<file path="config.mk">
export PLATFORM = ihp-sg13g2
export DESIGN_NAME = prog_loader_flat
export DESIGN_NICKNAME = d
export VERILOG_FILES = /design/src/rtl/prog_loader_if.sv /design/src/rtl/prog_loader.sv /design/src/flat_wrapper.sv
export SDC_FILE = /design/constraint.sdc
export NUM_CORES = 1
export LEC_CHECK = 0
export ABC_AREA = 1
export BUFFER_PORTS_ARGS = -buffer_cell sg13g2_buf_4
export CORE_MARGIN = 20
export CORE_UTILIZATION = 55
export DETAILED_ROUTE_END_ITERATION = 7
export GPL_TIMING_DRIVEN = 1
export PLACE_DENSITY = 0.77
export SLEW_MARGIN = 0
export SYNTH_ARGS = -nofsm -noshare
export SYNTH_HDL_FRONTEND = slang
export SYNTH_SLANG_ARGS = --single-unit
</file>
<file path="constraint.sdc">
create_clock -name clock -period 7.2 [get_ports clock]
set_input_delay 1.8 -clock clock [delete_from_list [all_inputs] [get_ports clock]]
set_output_delay 1.8 -clock clock [all_outputs]
set_load 0.01 [all_outputs]
</file>
<file path="src/rtl/prog_loader_if.sv">
// Byte-stream input and program-memory write port of the J1 program loader.
interface prog_loader_if #(
    parameter int unsigned addr_width = 13
);
    logic [7:0]            rx_data;
    logic                  rx_valid;
    logic                  rx_ready;
    logic [addr_width-1:0] mem_address;
    logic [15:0]           mem_data;
    logic                  mem_wen;

    // Host side: byte source and memory write observer
    modport master (
        output rx_data,
        output rx_valid,
        input  rx_ready,
        input  mem_address,
        input  mem_data,
        input  mem_wen
    );

    // Loader side
    modport slave (
        input  rx_data,
        input  rx_valid,
        output rx_ready,
        output mem_address,
        output mem_data,
        output mem_wen
    );
endinterface

</file>
<file path="src/rtl/prog_loader.sv">
// Loads a framed byte stream (length, data, checksum) into J1 program memory
// and holds the CPU in reset until a verified frame has been written.
module prog_loader #(
    parameter int unsigned size = 'h2000
) (
    input  logic         clock,
    input  logic         reset,
    prog_loader_if.slave bus,
    input  logic         start,
    output logic         cpu_reset,
    output logic         done,
    output logic         error
);
    localparam int unsigned addr_width = $clog2(size);
    localparam int unsigned data_width = 16;
    localparam int unsigned len_width  = 16;

    localparam logic [2:0] ST_LEN_LO  = 3'd0;
    localparam logic [2:0] ST_LEN_HI  = 3'd1;
    localparam logic [2:0] ST_DATA_LO = 3'd2;
    localparam logic [2:0] ST_DATA_HI = 3'd3;
    localparam logic [2:0] ST_CSUM    = 3'd4;
    localparam logic [2:0] ST_DONE    = 3'd5;
    localparam logic [2:0] ST_ERROR   = 3'd6;

    logic [2:0]            state,     state_nxt;
    logic [len_width-1:0]  n_words,   n_words_nxt;
    logic [len_width-1:0]  wcnt,      wcnt_nxt;
    logic [addr_width-1:0] acnt,      acnt_nxt;
    logic [7:0]            lo_byte,   lo_byte_nxt;
    logic [7:0]            csum,      csum_nxt;
    logic [addr_width-1:0] maddr,     maddr_nxt;
    logic [data_width-1:0] mdata,     mdata_nxt;
    logic                  mwen,      mwen_nxt;
    logic                  rdy,       rdy_nxt;
    logic                  done_q,    done_nxt;
    logic                  error_q,   error_nxt;
    logic                  cpurst_q,  cpurst_nxt;
    logic                  accept;
    logic [len_width-1:0]  len_c;
    logic [len_width-1:0]  wcnt_inc;

    assign accept   = bus.rx_valid && rdy;
    assign len_c    = {bus.rx_data, n_words[7:0]};
    assign wcnt_inc = len_width'(wcnt + 1'b1);

    // Next-state, datapath and registered-output decode
    always_comb begin
        state_nxt   = state;
        n_words_nxt = n_words;
        wcnt_nxt    = wcnt;
        acnt_nxt    = acnt;
        lo_byte_nxt = lo_byte;
        csum_nxt    = csum;
        maddr_nxt   = maddr;
        mdata_nxt   = mdata;
        mwen_nxt    = 1'b0;

        case (state)
            ST_LEN_LO: begin
                if (accept) begin
                    n_words_nxt = {8'h00, bus.rx_data};
                    state_nxt   = ST_LEN_HI;
                end
            end
            ST_LEN_HI: begin
                if (accept) begin
                    n_words_nxt = len_c;
                    wcnt_nxt    = '0;
                    acnt_nxt    = '0;
                    csum_nxt    = '0;
                    if (len_c == '0)
                        state_nxt = ST_CSUM;
                    else if (32'(len_c) > size)
                        state_nxt = ST_ERROR;
                    else
                        state_nxt = ST_DATA_LO;
                end
            end
            ST_DATA_LO: begin
                if (accept) begin
                    lo_byte_nxt = bus.rx_data;
                    csum_nxt    = 8'(csum + bus.rx_data);
                    state_nxt   = ST_DATA_HI;
                end
            end
            ST_DATA_HI: begin
                if (accept) begin
                    csum_nxt  = 8'(csum + bus.rx_data);
                    mwen_nxt  = 1'b1;
                    maddr_nxt = acnt;
                    mdata_nxt = {bus.rx_data, lo_byte};
                    acnt_nxt  = addr_width'(acnt + 1'b1);
                    wcnt_nxt  = wcnt_inc;
                    state_nxt = (wcnt_inc == n_words) ? ST_CSUM : ST_DATA_LO;
                end
            end
            ST_CSUM: begin
                if (accept)
                    state_nxt = (bus.rx_data == csum) ? ST_DONE : ST_ERROR;
            end
            ST_DONE, ST_ERROR: begin
                if (start) begin
                    state_nxt   = ST_LEN_LO;
                    n_words_nxt = '0;
                    wcnt_nxt    = '0;
                    acnt_nxt    = '0;
                    csum_nxt    = '0;
                end
            end
            default: state_nxt = ST_LEN_LO;
        endcase

        rdy_nxt    = (state_nxt != ST_DONE) && (state_nxt != ST_ERROR);
        done_nxt   = (state_nxt == ST_DONE);
        error_nxt  = (state_nxt == ST_ERROR);
        cpurst_nxt = (state_nxt != ST_DONE);
    end

    // State and output registers
    always_ff @(posedge clock or posedge reset) begin
        if (reset) begin
            state    <= ST_LEN_LO;
            n_words  <= '0;
            wcnt     <= '0;
            acnt     <= '0;
            lo_byte  <= '0;
            csum     <= '0;
            maddr    <= '0;
            mdata    <= '0;
            mwen     <= 1'b0;
            rdy      <= 1'b1;
            done_q   <= 1'b0;
            error_q  <= 1'b0;
            cpurst_q <= 1'b1;
        end else begin
            state    <= state_nxt;
            n_words  <= n_words_nxt;
            wcnt     <= wcnt_nxt;
            acnt     <= acnt_nxt;
            lo_byte  <= lo_byte_nxt;
            csum     <= csum_nxt;
            maddr    <= maddr_nxt;
            mdata    <= mdata_nxt;
            mwen     <= mwen_nxt;
            rdy      <= rdy_nxt;
            done_q   <= done_nxt;
            error_q  <= error_nxt;
            cpurst_q <= cpurst_nxt;
        end
    end

    assign bus.rx_ready    = rdy;
    assign bus.mem_address = maddr;
    assign bus.mem_data    = mdata;
    assign bus.mem_wen     = mwen;
    assign done            = done_q;
    assign error           = error_q;
    assign cpu_reset       = cpurst_q;
endmodule
</file>
<file path="src/flat_wrapper.sv">
// flat-port wrapper written by rule: the top's interface ports become plain ports
module prog_loader_flat 
#(
    parameter int unsigned size = 'h2000
)
  (clock, reset, start, cpu_reset, done, error, bus_rx_data, bus_rx_valid, bus_rx_ready, bus_mem_address, bus_mem_data, bus_mem_wen);
  prog_loader_if bus_i ();
  input  logic clock;
  input  logic reset;
  input  logic start;
  output logic cpu_reset;
  output logic done;
  output logic error;
  input wire logic [$bits(bus_i.rx_data)-1:0] bus_rx_data;
  input wire logic [$bits(bus_i.rx_valid)-1:0] bus_rx_valid;
  output wire logic [$bits(bus_i.rx_ready)-1:0] bus_rx_ready;
  output wire logic [$bits(bus_i.mem_address)-1:0] bus_mem_address;
  output wire logic [$bits(bus_i.mem_data)-1:0] bus_mem_data;
  output wire logic [$bits(bus_i.mem_wen)-1:0] bus_mem_wen;
  assign bus_i.rx_data = bus_rx_data;
  assign bus_i.rx_valid = bus_rx_valid;
  assign bus_rx_ready = bus_i.rx_ready;
  assign bus_mem_address = bus_i.mem_address;
  assign bus_mem_data = bus_i.mem_data;
  assign bus_mem_wen = bus_i.mem_wen;
  prog_loader #(.size(size)) u_core (.clock(clock), .reset(reset), .bus(bus_i), .start(start), .cpu_reset(cpu_reset), .done(done), .error(error));
endmodule
</file>
==> flow_metrics.env, run 1 <==
export IMPL_syn_to_final_growth_pct=12.8
export IMPL_yosysTopAreaCell="dfrbpq_1"
export IMPL_drt_total_wl_um=14600
export IMPL_reg2regPathDepth=14
export IMPL_clkLatencyLatePin_ps=340
export IMPL_avgSynthCellArea_um2=16.0
export IMPL_irDropWorstVdd_v=0.00307
export IMPL_nets=639
export IMPL_synth_area_um2=8790
export IMPL_regArea_um2=4800
export IMPL_yosysUniqueCellTypes=27
export IMPL_die_area_um2=27700
export IMPL_multi_input_area_um2=3320
export IMPL_clockPowerShare_pct=17.2
export IMPL_yosysSeqAreaShare_pct=54.6
export IMPL_wl_metal2_um=7980
export IMPL_min_period_ps=3140
export IMPL_antenna_found_initial=0
export IMPL_grt_max_degree=17
export IMPL_antenna_cells=0
export IMPL_postRouteAntennaNets=0
export IMPL_initial_core_util_pct=57.6
export IMPL_cap_violations=0
export IMPL_hold_depth=2
export IMPL_metal3_length_um=5960
export IMPL_portBuffers=45
export IMPL_min_from="u_core.lo_byte[2]$_DFFE_PP0P_"
export IMPL_drv_fanout=1
export IMPL_final_setup_tns_ps=0
export IMPL_stdcell_area_um2=9920
export IMPL_arrival_ps=3340
export IMPL_r2r_end="u_core.bus.rx_ready$_DFF_PP1_"
export IMPL_avgRoutedWirePerCell_um=22.8
export IMPL_rr_startpoint="u_core.wcnt[0]$_DFFE_PP0P_"
export IMPL_yosysWarnings=1
export IMPL_num_io_pins=46
export IMPL_slew_headroom_pct=87.2
export IMPL_hp_class="reg -> reg"
export IMPL_root_buffer="buf_4"
export IMPL_skew_ps=6.67
export IMPL_finalHoldViolations=0
export IMPL_grt_usage_pct=7.34
export IMPL_worstPathRequired_ps=7410
export IMPL_utilization_pct=64.9
export IMPL_yosysTopAreaCellShare_pct=54.6
export IMPL_die_x_um=166
export IMPL_row_count=32
export IMPL_wl_metal4_um=647
export IMPL_clk_pin_slew_ps=40
export IMPL_leakage_uw=0.391
export IMPL_synth_area_top_cells="dfrbpq_1 (55%), nand2_1 (7.1%), o21ai_1 (5.4%)"
export IMPL_endpoint_kind="register"
export IMPL_first_iter_violations=195
export IMPL_synthesis_nets=563
export IMPL_hold_buffers=0
export IMPL_setup_viol=0
export IMPL_slew_violations=0
export IMPL_htreeDepth=4
export IMPL_crit_type="in -> reg"
export IMPL_ys_flop_type="dfrbpq_1"
export IMPL_cp_start_kind="input pin"
export IMPL_cts_tree="done"
export IMPL_path_max_fanout=6
export IMPL_switching_power_uw=467
export IMPL_grt_overflow_total=0
export IMPL_numCtsBuffers=17
export IMPL_num_fill_cells=753
export IMPL_gp_congestion=0.499
export IMPL_die_h_um=166
export IMPL_n_tap_cell=0
export IMPL_dr_pass1_iters=4
export IMPL_finalCritPeriodShare_pct=43.5
export IMPL_powerDensity_nw_per_um2=182
export IMPL_synth_most_common_cell="dfrbpq_1"
export IMPL_switching_share_pct=25.8
export IMPL_ctsResizeCount=0
export IMPL_reg2reg_slack_ps=5000
export IMPL_worst_pin_slew_ps=321
export IMPL_synth_common_cells="dfrbpq_1 (98), nand2_1 (86), inv_1 (74)"
export IMPL_synthCells=551
export IMPL_pwr_share_seq_pct=57.0
export IMPL_violations="max-fanout violations"
export IMPL_grt_pass1_wl_um=23900
export IMPL_core_um2=15300
export IMPL_dp_hpwl_um=11500
export IMPL_internal_power_uw=1340
export IMPL_dr_total_vias=3853
export IMPL_grt_pass1_vias=3956
export IMPL_placed_cell_area_um2=9450
export IMPL_clock_sinks=98
export IMPL_rsz0062_at_grt="no"
export IMPL_hold_end="u_core.lo_byte[2]$_DFFE_PP0P_"
export IMPL_timing_fmax_mhz=319
export IMPL_outcome="finished, violations left"
export IMPL_drcViolationCount=0
export IMPL_routed_via_density=6.03
export IMPL_synth_seq_cells=98
export IMPL_cts_setup_buffers=0
export IMPL_p_comb_share_pct=25.8
export IMPL_layout_drive_gt1_share_pct=12.1
export IMPL_clockBufferDepth=2
-- cells by family (layout without fill, tap and decap cells) --
logic type,Yosys count,count (layout),share of synthesized area (%)
flops,98,98,54.6
mux,13,13,2.68
buf+inv,99,187,7.56
xor+xnor,30,30,4.95
compound gates,81,81,8.42
simple gates,230,230,21.8
-- flip-flops by register name, summed over array words and instances, names as in the netlist --
| signal | flops |
|---|---|
| u_core.acnt | 13 |
| u_core.bus.mem_address | 13 |
| u_core.bus.mem_data | 16 |
| u_core.bus.mem_wen | 1 |
| u_core.bus.rx_ready | 1 |
| u_core.cpu_reset | 1 |
| u_core.csum | 8 |
| u_core.done | 1 |
| u_core.error | 1 |
| u_core.lo_byte | 8 |
| u_core.n_words | 16 |
| u_core.state | 3 |
| u_core.wcnt | 16 |
-- worst max path at each step --
stage                      start                     endpoint  slack, ps  cells past startpoint
finish              bus_rx_valid  u_core.acnt[10]$_DFFE_PP0P_       4060                     15
global placement    bus_rx_valid  u_core.acnt[10]$_DFFE_PP0P_       3910                     15
detailed placement  bus_rx_valid  u_core.acnt[10]$_DFFE_PP0P_       3780                     15
floorplan                  reset   u_core.acnt[0]$_DFFE_PP0P_       3500                      1
global route        bus_rx_valid  u_core.acnt[10]$_DFFE_PP0P_       3990                     15
CTS                 bus_rx_valid  u_core.acnt[10]$_DFFE_PP0P_       4150                     15
-- final cells by class --
class,count,share of cell area (%)
Sequential cell,98,48.4
Clock inverter,14,0.768
Clock buffer,17,3.95
Inverter,76,4.21
Multi-Input combinational cell,354,33.5
Timing Repair Buffer,80,9.15
-- per-layer routing --
| layer | GRT usage [%] | part of all wire (%) | vias up |
|---|---|---|---|
| Metal1 | - | - | 2026 |
| Metal2 | 19.4 | 55 | 1716 |
| Metal3 | 10.7 | 41 | 111 |
| Metal4 | 0.307 | 4.4 | 0 |
| Metal5 | 0 | 0 | - |
-- power by group through the flow --
| stage | sequential, uW | combinational [uW] | clock, uW |
|---|---|---|---|
| 6_report | 1030 | 468 | 311 |
| 3_5_place_dp | 1040 | 470 | 0 |
| 2_1_floorplan | 1040 | 311 | 0 |
| 3_3_place_gp | 1040 | 454 | 0 |
| 4_1_cts | 1030 | 472 | 317 |
| 5_1_grt | 1040 | 524 | 335 |
-- cell usage in the layout, fill, tap and decap left out --
cell / instances
nand3b_1: 1
dfrbpq_1: 98
nor3_2: 5
mux2_1: 13
nor2_2: 4
a221oi_1: 1
buf_4: 46
nand4_1: 10
inv_1: 88
nor3_1: 19
xor2_1: 10
nor2_1: 53
buf_1: 35
nand2_1: 86
nor4_1: 3
nand2_2: 4
and2_1: 1
inv_2: 2
nor2b_1: 2
buf_8: 16
xnor2_1: 20
o21ai_1: 52
a21oi_1: 28
nand2b_1: 6
nand3_1: 36
-- metrics by stage --
stage | setup slack [ps] | hold slack (ps) | total power [uW] | std cells
2_1_floorplan | 3500 | 267 | 1350 | 551
3_3_place_gp | 3910 | 279 | 1490 | 608
3_5_place_dp | 3780 | 283 | 1510 | 608
4_1_cts | 4150 | 295 | 1820 | 639
5_1_grt | 3990 | 309 | 1900 | 639
6_report | 4060 | 296 | 1810 | 639
-- critical path, stage by stage --
cell and delay, ps:
buf_4 60, nand2_1 150, a21oi_1 160, inv_1 90, a21oi_1 80, nand2_1 150
nor2_1 140, nand2_1 120, nor2_2 100, nand2_1 80, nor2_1 110, nand2_1 110
nor2_2 70, nor2_1 40, nor3_1 70
Power figures use the tool's default switching activity.
==> run 2, diff against run 1 <==
- ABC_AREA: 1 -> 0
- PLACE_DENSITY: 0.77 -> 0.76
- clock period: 7.2 -> 3 ns (I/O delays scaled with it)
==> flow_metrics.env, run 2 <==
export IMPL_grt_usage_pct=7.74
export IMPL_drcViolationCount=0
export IMPL_finalHoldViolations=0
export IMPL_fin_hold_ws_ps=292
export IMPL_cap_violations=0
export IMPL_yosysUniqueCellTypes=33
export IMPL_cp_top_family="buffers and inverters"
export IMPL_fin_cells=654
export IMPL_yosysWarnings=1
export IMPL_htreeDepth=4
export IMPL_synthesis_nets=595
export IMPL_yosysTopAreaCellShare_pct=49.5
export IMPL_path_max_fanout=8
export IMPL_switching_share_pct=25.6
export IMPL_antenna_found_initial=0
export IMPL_layout_commonest_cell="dfrbpq_1"
export IMPL_crit_buf_inv=4
export IMPL_finalCritPeriodShare_pct=62.0
export IMPL_stdcell_area_um2=10700
export IMPL_yosysTopAreaCell="dfrbpq_1"
export IMPL_switching_power_uw=1120
export IMPL_avgRoutedWirePerCell_um=25.7
export IMPL_critical_path_top_cell_by_count="buf_1"
export IMPL_endpoint_kind="register"
export IMPL_p_total_uw=4360
export IMPL_cpPeakStageDelay_ps=240
export IMPL_critPathSlowestCell="nand2_1"
export IMPL_crit_chain="buf_4 -> nand2b_1 -> nor2_1 -> nand2_1 -> buf_1 -> buf_1 -> buf_1 -> mux2_1"
export IMPL_nets=654
export IMPL_rsz0062_at_grt="no"
export IMPL_ys_flop_type="dfrbpq_1"
export IMPL_grt_pass1_vias=4212
export IMPL_gp_congestion=0.494
export IMPL_syn_to_final_growth_pct=9.96
export IMPL_yosysSeqAreaShare_pct=49.5
export IMPL_antenna_cells=0
export IMPL_clkLatencyLatePin_ps=340
export IMPL_hp_class="reg -> reg"
export IMPL_pwr_share_seq_pct=56.5
export IMPL_first_iter_violations=293
export IMPL_slew_violations=0
export IMPL_clockBufferDepth=2
export IMPL_die_h_um=173
export IMPL_reg2regPathDepth=7
export IMPL_clock_sinks=98
export IMPL_routed_via_density=6.48
export IMPL_setup_viol=0
export IMPL_leakage_uw=0.461
export IMPL_cts_tree="done"
export IMPL_num_io_pins=46
export IMPL_die_x_um=173
export IMPL_portBuffers=45
export IMPL_hold_depth=2
export IMPL_drv_fanout=1
export IMPL_numCtsBuffers=17
export IMPL_timing_fmax_mhz=538
export IMPL_avgSynthCellArea_um2=16.6
export IMPL_root_buffer="buf_4"
export IMPL_min_period_ps=1860
export IMPL_die_area_um2=29900
export IMPL_clockPowerShare_pct=17.3
export IMPL_worstSetupPathDepth=8
export IMPL_core_um2=17000
export IMPL_clk_pin_slew_ps=40
export IMPL_powerDensity_nw_per_um2=409
export IMPL_worst_pin_slew_ps=476
export IMPL_irDropWorstVdd_v=0.00611
export IMPL_outcome="finished, violations left"
export IMPL_grt_pass1_wl_um=27300
export IMPL_violations="max-fanout violations"
export IMPL_synth_common_cells="dfrbpq_1 (98), o21ai_1 (67), nand2_1 (56)"
export IMPL_ctsResizeCount=0
export IMPL_placed_cell_area_um2=10200
export IMPL_synthCells=583
export IMPL_placed_cells=623
export IMPL_cp_start_kind="input pin"
export IMPL_worstPathRequired_ps=3220
export IMPL_cts_setup_buffers=0
export IMPL_crit_type="in -> reg"
export IMPL_postRouteAntennaNets=0
export IMPL_row_count=34
export IMPL_layout_drive_gt1_share_pct=10.4
export IMPL_grt_overflow_total=0
export IMPL_synth_area_top_cells="dfrbpq_1 (49%), o21ai_1 (6.3%), mux2_1 (6.2%)"
export IMPL_synth_most_common_cell="dfrbpq_1"
export IMPL_arrival_ps=2080
export IMPL_p_comb_share_pct=26.3
export IMPL_synth_area_um2=9710
export IMPL_hold_buffers=0
export IMPL_layout_common_cells="dfrbpq_1 (98), o21ai_1 (67), nand2_1 (56)"
export IMPL_synth_seq_cells=98
export IMPL_final_setup_tns_ps=0
export IMPL_internal_power_uw=3250
export IMPL_grt_max_degree=17
export IMPL_initial_core_util_pct=57.0
export IMPL_dp_hpwl_um=13000
export IMPL_n_tap_cell=0
export IMPL_slew_headroom_pct=81.0
export IMPL_dr_pass1_iters=4
export IMPL_skew_ps=8.99
export IMPL_drt_total_wl_um=16800
export IMPL_dr_total_vias=4241
==> run 2: cell count changes after synthesis, sizes merged, moves of 15 or more <==
cell,delta
a21o,+18
o21ai,+15
buf,+26
mux2,+20
nand2,-34
inv,-51
==> run 2: layout make-up <==
| class | count | area, um2 |
|---|---|---|
| fill | 841 | 6350 |
| sequential | 98 | 4800 |
| multi-input combinational | 411 | 4290 |
| timing repair buffer | 89 | 976 |
| clock buffer | 17 | 392 |
| inverter | 25 | 136 |
| clock inverter | 14 | 76.2 |
==> run 2: final timing paths <==
| check | startpoint | to | slack (ps) |
|---|---|---|---|
| min in group asynchronous | reset | u_core.lo_byte[0]$_DFFE_PP0P_ | 730 |
| worst max register to register | u_core.wcnt[1]$_DFFE_PP0P_ | u_core.state[2]$_DFF_PP0_ | 1170 |
| max in group asynchronous | reset | u_core.n_words[1]$_DFFE_PP0P_ | 1570 |
| worst min register to register | u_core.bus.mem_data[9]$_DFFE_PP0P_ | u_core.bus.mem_data[9]$_DFFE_PP0P_ | 290 |
| worst min-delay path | u_core.bus.mem_data[9]$_DFFE_PP0P_ | u_core.bus.mem_data[9]$_DFFE_PP0P_ | 290 |
| worst max-delay path | bus_rx_valid | u_core.bus.mem_address[10]$_DFFE_PP0P_ | 1140 |
==> run 2: power groups by stage <==
stage / clock network, uW / registers [uW] / logic [uW]
CTS: 768 / 2460 / 1160
global placement: 0 / 2470 / 1110
finish: 753 / 2460 / 1150
detailed placement: 0 / 2490 / 1150
global route: 819 / 2500 / 1270
floorplan: 0 / 2440 / 808
==> run 2: through the flow <==
| stage | util [%] | worst slack, ps |
|---|---|---|
| floorplan | - | 354 |
| global placement | 59.9 | 859 |
| detailed placement | 59.9 | 776 |
| CTS | 62.7 | 1140 |
| global route | 62.7 | 1010 |
| finish | 62.7 | 1140 |
==> run 2: worst register-to-register path, stage delays in order, from the launching register on <==
cell	delay, ps
dfrbpq_1	260
nand3_1	320
nor4_2	330
and3_1	280
mux2_1	190
nand3_1	70
nand3_1	130
o21ai_1	120
==> run 2: kinds of logic after synthesis <==
logic type      after synthesis  synth area share (%)
mux                          33                  6.17
xor+xnor                     39                  5.83
simple gates                223                  20.3
buf+inv                      74                  6.32
compound gates              116                  11.9
flops                        98                  49.5
==> run 2: metal layers <==
metal	wire, um	share of wire (%)	track usage [%]
Metal3	7130	42	11.8
Metal4	824	4.9	0.0601
Metal2	8850	53	20.1
Metal5	0	0	0
==> run 3, diff against run 2 <==
- clock period: 3 -> 1.93 ns (I/O delays scaled with it)
==> flow_metrics.env, run 3 (synthesis gave the netlist of run 2 again) <==
export IMPL_nets=669
export IMPL_dr_total_vias=4420
export IMPL_timing_critical_path_to="u_core.state[2]$_DFF_PP0_"
export IMPL_ctsResizeCount=0
export IMPL_setup_viol=0
export IMPL_cts_setup_buffers=0
export IMPL_clkLatencyLatePin_ps=340
export IMPL_outcome="finished, violations left"
export IMPL_p_total_uw=6860
export IMPL_slew_headroom_pct=87.8
export IMPL_finalCritPeriodShare_pct=89.8
export IMPL_arrival_ps=1940
export IMPL_irDropWorstVdd_v=0.00680
export IMPL_clockPowerShare_pct=17.4
export IMPL_n_tap_cell=0
export IMPL_violations="max-fanout violations"
export IMPL_reg2regPathDepth=7
export IMPL_powerDensity_nw_per_um2=635
export IMPL_min_period_ps=1730
export IMPL_antenna_cells=0
export IMPL_avgRoutedWirePerCell_um=26.8
export IMPL_syn_to_final_growth_pct=11.2
export IMPL_cap_violations=0
export IMPL_regArea_um2=4800
export IMPL_startpoint="u_core.wcnt[1]$_DFFE_PP0P_"
export IMPL_numCtsBuffers=17
export IMPL_grt_max_degree=17
export IMPL_antenna_found_initial=0
export IMPL_stdcell_area_um2=10800
export IMPL_num_fill_cells=843
export IMPL_grt_overflow_total=0
export IMPL_first_iter_violations=278
export IMPL_initial_core_util_pct=57.0
export IMPL_worstPathRequired_ps=2140
export IMPL_die_area_um2=29900
export IMPL_grt_pass1_wl_um=28900
export IMPL_routed_via_density=6.61
export IMPL_cts_tree="done"
export IMPL_reg2reg_slack_ps=200
export IMPL_endpoint_kind="register"
export IMPL_drcViolationCount=0
export IMPL_internal_power_uw=5060
export IMPL_layout_drive_gt1_share_pct=10.9
export IMPL_dp_hpwl_um=13900
export IMPL_layout_common_cells="dfrbpq_1 (98), o21ai_1 (67), nand2_1 (56)"
export IMPL_path_max_fanout=8
export IMPL_rsz0062_at_grt="no"
export IMPL_crit_type="reg -> reg"
export IMPL_leakage_uw=0.453
export IMPL_r2r_end="u_core.state[2]$_DFF_PP0_"
export IMPL_busiest_layer="Metal2"
export IMPL_switching_share_pct=26.2
export IMPL_dr_pass1_iters=4
export IMPL_die_h_um=173
export IMPL_worst_pin_slew_ps=305
export IMPL_die_x_um=173
export IMPL_p_comb_share_pct=26.4
export IMPL_layout_commonest_cell="dfrbpq_1"
export IMPL_timing_fmax_mhz=577
export IMPL_drv_fanout=1
export IMPL_htreeDepth=4
export IMPL_gr_usage_metal4_pct=0
export IMPL_drt_total_wl_um=17900
export IMPL_hold_depth=2
export IMPL_core_um2=17000
export IMPL_num_io_pins=46
export IMPL_clockBufferDepth=2
export IMPL_clk_pin_slew_ps=40
export IMPL_final_setup_tns_ps=0
export IMPL_postRouteAntennaNets=0
export IMPL_root_buffer="buf_4"
export IMPL_rr_startpoint="u_core.wcnt[1]$_DFFE_PP0P_"
export IMPL_finalHoldViolations=0
export IMPL_switching_power_uw=1800
export IMPL_cp_start_kind="register"
export IMPL_grt_use_metal2_pct=22.6
export IMPL_placed_cell_area_um2=10300
export IMPL_multi_input_area_um2=4290
export IMPL_hp_class="reg -> reg"
export IMPL_metal3_usage_pct=11.8
export IMPL_grt_usage_pct=8.28
export IMPL_skew_ps=7.15
export IMPL_clock_sinks=98
export IMPL_row_count=34
export IMPL_pwr_share_seq_pct=56.2
export IMPL_portBuffers=45
export IMPL_hold_buffers=0
export IMPL_slew_violations=0
export IMPL_gp_congestion=0.494
export IMPL_grt_pass1_vias=4334
run 3: changes by cell type in the layout (fill, tap and decap cells not counted):
cell / previous run / this run
buf_2: 2 / 5
buf_1: 42 / 53
inv_1: 39 / 38
inv_2: 0 / 1
buf_4: 46 / 47
run 3: worst min path at each step:
stage | startpoint | endpoint | slack [ps]
6_report | u_core.bus.mem_data[12]$_DFFE_PP0P_ | u_core.bus.mem_data[12]$_DFFE_PP0P_ | 290
5_1_grt | u_core.bus.mem_data[12]$_DFFE_PP0P_ | u_core.bus.mem_data[12]$_DFFE_PP0P_ | 310
4_1_cts | u_core.bus.mem_data[12]$_DFFE_PP0P_ | u_core.bus.mem_data[12]$_DFFE_PP0P_ | 290
3_5_place_dp | u_core.bus.mem_data[12]$_DFFE_PP0P_ | u_core.bus.mem_data[12]$_DFFE_PP0P_ | 280
3_3_place_gp | u_core.bus.mem_data[12]$_DFFE_PP0P_ | u_core.bus.mem_data[12]$_DFFE_PP0P_ | 280
2_1_floorplan | u_core.n_words[10]$_DFFE_PP0P_ | u_core.n_words[10]$_DFFE_PP0P_ | 270
run 3: critical path: stages, from the launching register on:
cell and delay, ps:
dfrbpq_1 260, nand3_1 240, nor2_1 260, xnor2_1 140, a221oi_1 120, nor4_1 270, nand3_1 190, o21ai_1 120
run 3: metrics by stage:
step / utilization, % / hold WS (ps) / cells / setup WS (ps)
6_report: 63.4 / 293 / 669 / 197
5_1_grt: 63.4 / 305 / 669 / 18.7
4_1_cts: 63.3 / 292 / 667 / 105
3_5_place_dp: 60.6 / 281 / 636 / 147
3_3_place_gp: 60.6 / 276 / 636 / 182
2_1_floorplan: - / 270 / 583 / 326
run 3: area by class of cell:
class | instances | area share (%)
inverters | 25 | 1.28
repair buffers | 104 | 10.2
clock buffers | 17 | 3.63
clock inverters | 14 | 0.706
flip-flops and latches | 98 | 44.5
multi-input cells | 411 | 39.7
run 3: power by group through the flow:
stage,clock network [uW],registers (uW),logic (uW)
after global placement,0,3860,1740
final,1190,3850,1810
after global routing,1280,3900,2000
after floorplan,0,3780,1260
after detailed placement,0,3890,1800
after CTS,1210,3860,1810
run 3: routing by layer:
metal	wire, um	part of all wire (%)	vias up
Metal4	635	3.5	0
Metal3	7420	41	145
Metal2	9890	55	2043
Metal1	-	-	2232
Metal5	0	0	-
